[config.mk]
export PLATFORM = ihp-sg13g2
export DESIGN_NAME = mem_arbiter
export DESIGN_NICKNAME = d
export VERILOG_FILES = /design/src/rtl/mem_arbiter_pkg.sv /design/src/rtl/mem_req_slot.sv /design/src/rtl/mem_arbiter.sv
export SDC_FILE = /design/constraint.sdc
export NUM_CORES = 1
export LEC_CHECK = 0
export BUFFER_PORTS_ARGS = -buffer_cell sg13g2_buf_4
export CAP_MARGIN = 15
export CORE_MARGIN = 35
export CORE_UTILIZATION = 48
export DETAILED_ROUTE_END_ITERATION = 12
export GPL_TIMING_DRIVEN = 1
export PLACE_DENSITY = 0.86
export SYNTH_ARGS = -nofsm -noshare
export SYNTH_HDL_FRONTEND = slang
export SYNTH_SLANG_ARGS = --single-unit
[constraint.sdc]
create_clock -name clk -period 1 [get_ports clk]
set_input_delay 0.2 -clock clk [delete_from_list [all_inputs] [get_ports clk]]
set_output_delay 0.2 -clock clk [all_outputs]
set_load 0.005 [all_outputs]
[src/rtl/mem_arbiter_pkg.sv]
// mem_arbiter_pkg: shared request encodings, FSM/owner enums and the slot record
// for the two-master memory arbiter.
package mem_arbiter_pkg;

  localparam logic MEMREQ_READ  = 1'b0;
  localparam logic MEMREQ_WRITE = 1'b1;

  typedef enum logic [1:0] {IDLE, ISSUE, WAIT_RESP, RESPOND} arb_state_t;

  typedef enum logic {OWNER_M0, OWNER_M1} arb_owner_t;

  typedef struct packed {
    logic        mode;
    logic [31:0] addr;
    logic [31:0] wdata;
    logic [3:0]  wstrb;
  } memreq_slot_t;

endpackage

[src/rtl/mem_req_slot.sv]
// mem_req_slot: single-entry request capture buffer; a pulse into a full slot is
// dropped and sets a sticky overflow flag.
module mem_req_slot
  import mem_arbiter_pkg::*;
(
  input  logic         clk,
  input  logic         rstn,
  input  logic         i_pulse,
  input  logic         i_clear,
  input  memreq_slot_t i_req,
  output logic         o_valid,
  output logic         o_overflow,
  output memreq_slot_t o_req
);

  logic         r_valid;
  logic         r_overflow;
  memreq_slot_t r_req;
  logic         w_capture;

  // A pulse on the clearing cycle refills the slot rather than overflowing it.
  assign w_capture = i_pulse && (!r_valid || i_clear);

  always_ff @(posedge clk or negedge rstn) begin
    if (!rstn) begin
      r_valid    <= 1'b0;
      r_overflow <= 1'b0;
      r_req      <= '0;
    end else begin
      r_valid    <= w_capture || (r_valid && !i_clear);
      r_overflow <= r_overflow || (i_pulse && !w_capture);
      if (w_capture) r_req <= i_req;
    end
  end

  assign o_valid    = r_valid;
  assign o_overflow = r_overflow;
  assign o_req      = r_req;

endmodule

[src/rtl/mem_arbiter.sv]
// mem_arbiter: shares one downstream memory port between two masters, one
// transaction in flight. Optional response timeout via macro ARB_TIMEOUT_EN.
module mem_arbiter
  import mem_arbiter_pkg::*;
#(
  parameter int FIXED_PRIO     = 0,
  parameter int TIMEOUT_CYCLES = 1024
) (
  input  logic        clk,
  input  logic        rstn,
  input  logic        m0_request_enable,
  input  logic        m0_req_mode,
  input  logic [31:0] m0_req_addr,
  input  logic [31:0] m0_req_wdata,
  input  logic [3:0]  m0_req_wstrb,
  output logic        m0_response_enable,
  output logic [31:0] m0_resp_data,
  input  logic        m1_request_enable,
  input  logic        m1_req_mode,
  input  logic [31:0] m1_req_addr,
  input  logic [31:0] m1_req_wdata,
  input  logic [3:0]  m1_req_wstrb,
  output logic        m1_response_enable,
  output logic [31:0] m1_resp_data,
  output logic        request_enable,
  output logic        req_mode,
  output logic [31:0] req_addr,
  output logic [31:0] req_wdata,
  output logic [3:0]  req_wstrb,
  input  logic        response_enable,
  input  logic [31:0] resp_data,
  output logic        overflow,
  output logic        bus_error
);

  arb_state_t   r_state;
  arb_owner_t   r_owner, r_last, w_win;
  memreq_slot_t r_req, w_s0, w_s1;
  logic         r_rsp0, r_rsp1, r_berr;
  logic [31:0]  r_d0, r_d1, w_rdata;
  logic         w_v0, w_v1, w_o0, w_o1, w_tmo, w_done;

  mem_req_slot u_slot0 (
    .clk       (clk),
    .rstn      (rstn),
    .i_pulse   (m0_request_enable),
    .i_clear   (r_state == RESPOND && r_owner == OWNER_M0),
    .i_req     ({m0_req_mode, m0_req_addr, m0_req_wdata, m0_req_wstrb}),
    .o_valid   (w_v0),
    .o_overflow(w_o0),
    .o_req     (w_s0)
  );

  mem_req_slot u_slot1 (
    .clk       (clk),
    .rstn      (rstn),
    .i_pulse   (m1_request_enable),
    .i_clear   (r_state == RESPOND && r_owner == OWNER_M1),
    .i_req     ({m1_req_mode, m1_req_addr, m1_req_wdata, m1_req_wstrb}),
    .o_valid   (w_v1),
    .o_overflow(w_o1),
    .o_req     (w_s1)
  );

  always_comb begin
    w_win = OWNER_M0;
    if (w_v1 && (!w_v0 || (FIXED_PRIO == 0 && r_last == OWNER_M0))) w_win = OWNER_M1;
  end

`ifdef ARB_TIMEOUT_EN
  localparam int TW = $clog2(TIMEOUT_CYCLES) + 1;
  logic [TW-1:0] r_cnt;
  always_ff @(posedge clk or negedge rstn) begin
    if (!rstn) r_cnt <= '0;
    else       r_cnt <= (r_state == WAIT_RESP) ? r_cnt + 1'b1 : '0;
  end
  assign w_tmo = r_state == WAIT_RESP && !response_enable && r_cnt == TW'(TIMEOUT_CYCLES - 1);
`else
  assign w_tmo = TIMEOUT_CYCLES < 0;
`endif

  assign w_done  = response_enable || w_tmo;
  assign w_rdata = response_enable ? resp_data : 32'h0;

  always_ff @(posedge clk or negedge rstn) begin
    if (!rstn) begin
      r_state <= IDLE;
      r_owner <= OWNER_M0;
      r_last  <= OWNER_M1;
      r_req   <= '0;
      r_rsp0  <= 1'b0;
      r_rsp1  <= 1'b0;
      r_d0    <= 32'h0;
      r_d1    <= 32'h0;
      r_berr  <= 1'b0;
    end else begin
      case (r_state)
        IDLE: if (w_v0 || w_v1) begin
          r_state <= ISSUE;
          r_owner <= w_win;
          r_last  <= w_win;
          r_req   <= (w_win == OWNER_M0) ? w_s0 : w_s1;
        end
        ISSUE: r_state <= WAIT_RESP;
        WAIT_RESP: if (w_done) begin
          r_state <= RESPOND;
          r_berr  <= w_tmo;
          if (r_owner == OWNER_M0) begin
            r_rsp0 <= 1'b1;
            r_d0   <= w_rdata;
          end else begin
            r_rsp1 <= 1'b1;
            r_d1   <= w_rdata;
          end
        end
        default: begin
          r_state <= IDLE;
          r_rsp0  <= 1'b0;
          r_rsp1  <= 1'b0;
          r_berr  <= 1'b0;
        end
      endcase
    end
  end

  assign request_enable     = r_state == ISSUE;
  assign req_mode           = r_req.mode;
  assign req_addr           = r_req.addr;
  assign req_wdata          = r_req.wdata;
  assign req_wstrb          = r_req.wstrb;
  assign m0_response_enable = r_rsp0;
  assign m0_resp_data       = r_d0;
  assign m1_response_enable = r_rsp1;
  assign m1_resp_data       = r_d1;
  assign overflow           = w_o0 || w_o1;
  assign bus_error          = r_berr;

endmodule

==> impl_metrics.tcl, run 1 <==
set metrics [dict create \
    rsz0062_at_grt "yes" \
    first_global_vias 9792 \
    postSynthAreaPerCell_um2 24.5 \
    post-route-min-period_ns 1.08 \
    syn_area_um2 21800 \
    syn_inst 887 \
    ctsHoldBuffers 0 \
    p_per_area_nw_per_um2 1640 \
    post-route-period-util_pct 108 \
    taps 0 \
    fin_ws_ns -0.0763 \
    finalSetupTns_ns -7.41 \
    initial_core_util_pct 49.2 \
    drt_iter0_markers 652 \
    cts_made_buffers 45 \
    final_cell_mix "buf_4, dfrbpq_1, mux2_1, nand4_1, buf_1" \
    violations "setup timing" \
    grt_use_total_pct 9.59 \
    hp-start "m1_request_enable" \
    io_buffers 311 \
    clkTransAtPathRegs_ns 0.03 \
    total_leakage_power_nw 1170 \
    fill_cells 1652 \
    htree_num_levels 3 \
    ys_types 25 \
    ys_warn_count 1 \
    holdPathStages 2 \
    grt-ovfl-total 0 \
    max-cap-violations 0 \
    arrival_ns 1.25 \
    syn2layout_area_growth_pct 45.4 \
    via_count 9667 \
    dpl-instance-area_um2 27800 \
    ys_ff_latch 281 \
    cp-start-kind "register" \
    path_class "register to register" \
    routed_wl_mm 62.1 \
    num_rows 55 \
    cts_root_buf "buf_8" \
    reg2regPathDepth 7 \
    core_um2 44200 \
    peakVddDrop_mv 21.0 \
    hold_violations 0 \
    synthesis.nets 1062 \
    drcViolationCount 0 \
    drv_fanout 0 \
    synth_simple_gate_area_share_pct 10.7 \
    slew_violations 0 \
    synth_comb_area_leader "multiplexers" \
    die_h_um 283 \
    ctsLongestPathBuffers 3 \
    die-area_um2 80000 \
    n_antenna_cell 0 \
    synth_compound_area_share_pct 3.35 \
    ys.flop_type "dfrbpq_1" \
    hp-class "input pin to register" \
    slew_headroom_pct 89.3 \
    nets 1589 \
    dieWidth_um 283 \
    fin_skew_ns 0.00941 \
    timing.rr.end "m0_resp_data[11]" \
    grt_max_degree 9 \
    setup_viol 208 \
    synthXorXnorAreaFrac_pct 0.0667 \
    whs_endpoint "u_slot1.o_valid" \
    grt_pass1_wl_mm 86.3 \
    dpl.hpwl_mm 47.4 \
    cts.sinks 281 \
    antenna_found_initial 0 \
    final_area_um2 31600 \
    gp_congestion 0.604 \
    crit_required_ns 1.17 \
    cts_tree "built" \
    vias_per_cell 6.82 \
    pin_count 313 \
    final_common_cell "buf_4" \
    fmax_mhz 929 \
    synth_seq_area_share_pct 63.3 \
    drive_gt1_share_pct 38.9 \
    muxShareOfSynthArea_pct 16.9 \
    status "finished, violations left" \
    dr.pass1.iters 4 \
    ant_nets 0 \
    cp-end-kind "register" \
    reg2reg_slack_ns -0.08 \
    worstMarginPinSlew_ns 0.269 \
    clkLatencyLatePin_ns 0.30 \
    r2r_start "r_state[1]" \
    critical_path.max_fanout 8 \
    wl_per_cell_um 43.8 \
]
## through the flow
| stage | power [W] | hold WS, ns | setup WS, ns | util, % | std cells |
|---|---|---|---|---|---|
| final | 0.0519 | 0.0663 | -0.0763 | 71.5 | 1418 |
| after global routing | 0.0538 | 0.0284 | -0.139 | 71.5 | 1418 |
| after CTS | 0.0501 | 0.0416 | -0.0610 | 69.1 | 1395 |
| after detailed placement | 0.0392 | 0.276 | -0.136 | 62.9 | 1330 |
| after global placement | 0.0385 | 0.276 | -0.0801 | 62.9 | 1327 |
| after floorplan | 0.0315 | 0.261 | -0.0223 | - | 887 |
## worst max-delay path by stage
stage                     slack (ns)                end       startpoint  cells after the start
after floorplan                -0.02   m0_resp_data[10]       r_state[0]                      5
after global placement         -0.08   m1_resp_data[11]  response_enable                      6
after detailed placement       -0.14   m1_resp_data[25]             rstn                      5
after CTS                      -0.06   m1_resp_data[31]       r_state[0]                      7
after global routing           -0.14  u_slot1.o_req[59]       r_state[0]                      6
final                          -0.08   m0_resp_data[11]       r_state[1]                      7
## routing by layer
layer   routed length, um  share of wire [%]  vias up  global-route usage (%)
Metal1                  -                  -     4615                       -
Metal3              27200                 44      343                    15.3
Metal4               2220                3.6        2                   0.336
Metal5                  3             0.0048        -                       0
Metal2              32700                 53     4707                    23.6
## Yosys cell counts, types with 3 or more instances
cell type,count,area [um2]
dfrbpq_1,281,13800
mux2_1,198,3590
nand4_1,138,1500
nand3_1,76,689
o21ai_1,72,653
buf_1,49,356
buf_8,20,472
buf_2,15,136
buf_16,5,227
inv_1,5,27.2
mux2_2,4,79.8
nand2_1,3,21.8
nand2b_1,3,27.2
## kinds of logic after synthesis
| group | after synthesis |
|---|---|
| AND/OR/NAND/NOR | 229 |
| other | 1 |
| AO/OA/AOI/OAI | 78 |
| XOR/XNOR | 1 |
| flip-flops | 281 |
| buffers and inverters | 95 |
| multiplexers | 202 |
## state kept, by name, indices dropped and copies added, names as in the netlist, 2 cells and up
signal / cells
req_wstrb: 4
m1_resp_data: 32
u_slot0.o_req: 69
req_wdata: 32
r_state: 2
u_slot1.o_req: 69
req_addr: 32
m0_resp_data: 32
## report_power, final
| part | switching, W | internal, W |
|---|---|---|
| logic | 0.00645 | 0.0102 |
| clock network | 0.00336 | 0.00660 |
| registers | 0.00243 | 0.0229 |
## cell type report
| class | instances | area [um2] | share of cell area (%) |
|---|---|---|---|
| multi-input combinational | 510 | 6770 | 21.4 |
| sequential | 281 | 13800 | 43.6 |
| clock inverter | 1 | 5.44 | 0.0172 |
| timing repair buffer | 570 | 8960 | 28.4 |
| clock buffer | 50 | 2070 | 6.55 |
| inverter | 5 | 27.2 | 0.0861 |
| tie | 1 | 7.26 | 0.0230 |
## critical path: stages, from the launching register on
cell      delay, ns
dfrbpq_2       0.21
buf_1          0.10
nand3b_1       0.09
buf_4          0.10
nor2_2         0.06
buf_8          0.11
buf_8          0.08
mux2_1         0.18
## timing repair
item	in CTS	in global routing
gates resized for setup	65	88
pin swaps	33	102
endpoints found under the setup margin	237	268
setup buffers	15	24
(Power assumes the default switching activity.)
==> inputs of run 2 (changes only) <==
clock period = 0.9 ns   (was 1 ns; I/O delays follow)
==> run 2 against run 1 <==
Net effect: the flow still finishes with violations (setup timing); clock power up 11%; worst hold slack got worse by 0.0045 ns; sequential share of layout area down 0.45 points; global-route usage up 0.10 points; clock-buffer cell count stayed put; non-clock buffer count grew 1; wire length shrank 1.0%; critical path depth decreased by 2; clock skew hardly changed; first-iteration DRC count decreased by 9.0%; via count shrank 2.0%.
==> impl_metrics.tcl, run 2 (synthesized netlist as in run 1, its figures left out) <==
set metrics [dict create \
    p_sw_share_pct 23.4 \
    critPathTopFamily "buffers and inverters" \
    core_um2 44200 \
    finalNonFillerCells 1419 \
    peakVddDrop_mv 18.8 \
    p_int_w 0.0445 \
    arrival_ns 1.28 \
    fin_skew_ns 0.00942 \
    hold_violations 0 \
    crit_required_ns 1.09 \
    gp_congestion 0.596 \
    finalSetupTns_ns -36.83 \
    final_area_um2 31900 \
    hp-class "input pin to register" \
    num_rows 55 \
    drive_gt1_share_pct 40.1 \
    clkTransAtPathRegs_ns 0.03 \
    ctsLongestPathBuffers 3 \
    via_count 9475 \
    vias_per_cell 6.68 \
    sequentialPowerShare_pct 48.2 \
    grt_pass1_wl_mm 86.9 \
    cp-end-kind "register" \
    antenna_found_initial 0 \
    fmax_mhz 914 \
    crit_chain "nand3_1 > a21oi_2 > buf_8 > buf_2 > mux2_1" \
    first_global_vias 9868 \
    nets 1590 \
    taps 0 \
    die-area_um2 80000 \
    slew_violations 0 \
    seq_area_um2 13800 \
    final_common_cell "buf_4" \
    initial_core_util_pct 49.2 \
    total_leakage_power_nw 1160 \
    syn2layout_area_growth_pct 46.9 \
    power_frac_comb_pct 32.8 \
    slew_headroom_pct 90.0 \
    switchingPower_w 0.0136 \
    io_buffers 311 \
    n_antenna_cell 0 \
    path_buf_inv 2 \
    rsz0062_at_grt "yes" \
    path_class "register to register" \
    grt-ovfl-total 0 \
    dieWidth_um 283 \
    cts.sinks 281 \
    htree_num_levels 3 \
    cp-start-kind "register" \
    dp_slack_ns -0.196 \
    drv_fanout 0 \
    multi_input_area_um2 6760 \
    max-cap-violations 0 \
    die_h_um 283 \
    grt_use_total_pct 9.69 \
    dpl.hpwl_mm 47.4 \
    clkLatencyLatePin_ns 0.31 \
    dp.cells 1344 \
    dpl-instance-area_um2 28300 \
    fin_ws_ns -0.194 \
    status "finished, violations left" \
    setup_viol 274 \
    post-route-period-util_pct 122 \
    cts_made_buffers 45 \
    fill_cells 1624 \
    crit_path_top_delay_cell "dfrbpq_2" \
    dr.pass1.iters 5 \
    p_per_area_nw_per_um2 1820 \
    cpPeakStageDelay_ns 0.21 \
    final_cell_mix "buf_4, dfrbpq_1, mux2_1, nand4_1, buf_16" \
    drcViolationCount 0 \
    critical_path.max_fanout 7 \
    post-route-min-period_ns 1.09 \
    cts_root_buf "buf_8" \
    cts_tree "built" \
    grt_max_degree 9 \
    ant_nets 0 \
    drt_iter0_markers 593 \
    pwr-share-clk_pct 19.1 \
    pin_count 313 \
    routed_wl_mm 61.5 \
    wl_per_cell_um 43.3 \
    worstMarginPinSlew_ns 0.250 \
    violations "setup timing" \
]
## run 2: cell types whose count changed in the layout (fill, tap and decap cells not counted), sizes merged
| cell | delta |
|---|---|
| buf | +1 |
## run 2: through the flow
stage | hold slack, ns | total power (W) | utilization (%)
5_1_grt | 0.0182 | 0.0602 | 72.3
2_1_floorplan | 0.261 | 0.0355 | -
4_1_cts | 0.0344 | 0.0572 | 71.4
3_5_place_dp | 0.274 | 0.0443 | 64.0
6_report | 0.0618 | 0.0581 | 72.3
3_3_place_gp | 0.272 | 0.0436 | 64.0
## run 2: cell type report
cell class,count,area share [%]
inverters,5,0.0852
repair buffers,571,29.1
multi-input cells,510,21.2
flip-flops and latches,281,43.1
clock buffers,50,6.49
tie cells,1,0.0227
clock inverters,1,0.0170
## run 2: power groups by stage
stage               clock network, W  logic [W]  registers (W)
floorplan                          0    0.00845         0.0271
global placement                   0     0.0159         0.0277
detailed placement                 0     0.0164         0.0279
CTS                           0.0110     0.0184         0.0279
global route                  0.0115     0.0203         0.0284
finish                        0.0111     0.0190         0.0280
## run 2: layer usage
| layer | GRT usage [%] | vias to the layer above | wire (um) |
|---|---|---|---|
| Metal5 | 0 | - | 52 |
| Metal4 | 0 | 4 | 1480 |
| Metal3 | 15.5 | 261 | 27100 |
| Metal2 | 24.1 | 4596 | 32900 |
| Metal1 | - | 4614 | - |
## run 2: worst paths after layout
check	startpoint	endpoint	slack (ns)	cells after the start
min in group asynchronous	rstn	u_slot0.o_req[55]	0.22	2
max in group asynchronous	rstn	m1_resp_data[26]	0.21	4
hold reg to reg	u_slot0.o_overflow	u_slot0.o_overflow	0.28	1
setup reg to reg	r_state[0]	u_slot1.o_req[45]	-0.19	5
hold / removal	m1_req_addr[13]	u_slot1.o_req[49]	0.06	2
setup / recovery	r_state[0]	u_slot1.o_req[45]	-0.19	5
## run 2: what timing repair did
item,CTS,global route
setup endpoints to repair,273,276
hold buffers,0,0
setup buffers,17,14
gates resized for setup,102,36
pin swaps,109,33
## run 2: worst register-to-register path: stages, from the launching register on
cell      delay [ns]
dfrbpq_2        0.21
nand3_1         0.15
a21oi_2         0.18
buf_8           0.16
buf_2           0.11
mux2_1          0.16
==> inputs of run 3 (changes only) <==
SKIP_CTS_REPAIR_TIMING = 1   (was default)
==> run 3 against run 2 <==
Net effect: the flow still finishes with violations (setup timing); combinational power decreased by 3%; via count down 0.43%; worst setup slack better by 0.013 ns; clock-buffer cell count did not move; sequential share of layout area is 0.55 points higher; cell count down 0.42%; critical endpoint is now req_addr[13]; highest routed layer unchanged.
==> impl_metrics.tcl, run 3 (synthesized netlist as in run 1, its figures left out) <==
set metrics [dict create \
    fill_cells 1701 \
    slew_violations 0 \
    wl_metal4_mm 2.12 \
    ctsLongestPathBuffers 3 \
    ant_nets 0 \
    grt_pass1_wl_mm 82.8 \
    via_count 9434 \
    r2r_start "r_state[0]" \
    cts_root_buf "buf_8" \
    p_int_w 0.0441 \
    dp.cells 1344 \
    status "finished, violations left" \
    grt-ovfl-total 0 \
    taps 0 \
    die_h_um 283 \
    grt_use_total_pct 9.22 \
    hold_violations 0 \
    gp_congestion 0.596 \
    die-area_um2 80000 \
    drive_gt1_share_pct 39.7 \
    path_class "register to register" \
    p_sw_share_pct 23.3 \
    final_cell_mix "buf_4, dfrbpq_1, mux2_1, nand4_1, buf_8" \
    cp-end-kind "register" \
    finalNonFillerCells 1413 \
    startpoint "r_state[0]" \
    max-cap-violations 0 \
    critical_path.max_fanout 8 \
    holdPathStages 2 \
    crit_required_ns 1.07 \
    nets 1584 \
    dr.pass1.iters 5 \
    slew_headroom_pct 89.8 \
    first_global_vias 9701 \
    antenna_found_initial 0 \
    io_buffers 311 \
    arrival_ns 1.25 \
    drt_iter0_markers 627 \
    cts.sinks 281 \
    n_antenna_cell 0 \
    cp-start-kind "register" \
    dpl.hpwl_mm 47.4 \
    metal2Wirelength_mm 31.7 \
    fmax_mhz 925 \
    final_common_cell "buf_4" \
    grt_max_degree 9 \
    power_w 0.0574 \
    fin_ws_ns -0.181 \
    setup_viol 273 \
    sequentialPowerShare_pct 48.7 \
    violations "setup timing" \
    num_rows 55 \
    reg2regPathDepth 7 \
    syn2layout_area_growth_pct 45.0 \
    drv_fanout 0 \
    routed_wl_mm 60.9 \
    hp-class "input pin to register" \
    pwr-share-clk_pct 19.2 \
    switchingPower_w 0.0134 \
    peakVddDrop_mv 30.6 \
    cts_made_buffers 45 \
    total_leakage_power_nw 1170 \
    initial_core_util_pct 49.2 \
    vias_per_cell 6.68 \
    post-route-min-period_ns 1.08 \
    post-route-period-util_pct 120 \
    clkLatencyLatePin_ns 0.31 \
    hp-start "m1_req_addr[13]" \
    htree_num_levels 3 \
    pin_count 313 \
    wl_per_cell_um 43.1 \
    drcViolationCount 0 \
    power_frac_comb_pct 32.2 \
    p_per_area_nw_per_um2 1820 \
    rsz0062_at_grt "yes" \
    core_um2 44200 \
    route.metal3.wl_mm 27.0 \
    dieWidth_um 283 \
    worstMarginPinSlew_ns 0.255 \
    fin_skew_ns 0.00806 \
    cts_tree "built" \
    clkTransAtPathRegs_ns 0.03 \
]
-- run 3: changes by cell type in the layout (fill, tap and decap cells not counted), sizes merged --
cell | previous run | this run
buf | 621 | 615
-- run 3: worst paths after layout --
check                                      to  slack, ns
max                              req_addr[13]      -0.18
min in group asynchronous   u_slot0.o_req[55]       0.22
max in group asynchronous    m1_resp_data[26]       0.21
min reg2reg                u_slot0.o_overflow       0.28
max reg2reg                      req_addr[13]      -0.18
min                         u_slot1.o_req[49]       0.06
-- run 3: critical path: stages, from the launching register on --
cell      delay [ns]
dfrbpq_2        0.20
buf_2           0.09
or2_2           0.18
buf_8           0.11
buf_4           0.08
buf_8           0.08
o21ai_1         0.11
nand3_1         0.10
-- run 3: power by group through the flow --
stage                     clock network (W)  logic [W]  registers [W]
after floorplan                           0    0.00845         0.0271
after global placement                    0     0.0159         0.0277
after detailed placement                  0     0.0164         0.0279
after CTS                            0.0110     0.0166         0.0278
after global routing                 0.0115     0.0197         0.0283
final                                0.0110     0.0185         0.0279
-- run 3: cell type report --
| cell class | count | area (um2) | share of cell area [%] |
|---|---|---|---|
| flip-flops and latches | 281 | 13800 | 43.7 |
| repair buffers | 565 | 8890 | 28.2 |
| multi-input cells | 510 | 6770 | 21.5 |
| clock buffers | 50 | 2070 | 6.57 |
| inverters | 5 | 27.2 | 0.0863 |
| tie cells | 1 | 7.26 | 0.0230 |
| clock inverters | 1 | 5.44 | 0.0173 |
-- run 3: per-layer routing --
| metal | share of wire (%) | global-route usage (%) |
|---|---|---|
| Metal2 | 52 | 22.2 |
| Metal3 | 44 | 15.2 |
| Metal4 | 3.5 | 0.142 |
| Metal5 | 0.0082 | 0 |
-- run 3: per-stage QoR --
| step | setup slack, ns | cell area [um2] | TNS (ns) | hold slack [ns] | util [%] |
|---|---|---|---|---|---|
| floorplan | -0.122 | 22100 | -15.75 | 0.261 | - |
| global placement | -0.141 | 28300 | -21.24 | 0.272 | 64.0 |
| detailed placement | -0.196 | 28300 | -32.06 | 0.274 | 64.0 |
| CTS | -0.309 | 30400 | -30.57 | 0.0345 | 68.7 |
| global route | -0.230 | 31500 | -43.00 | 0.0209 | 71.3 |
| finish | -0.181 | 31500 | -29.51 | 0.0624 | 71.3 |
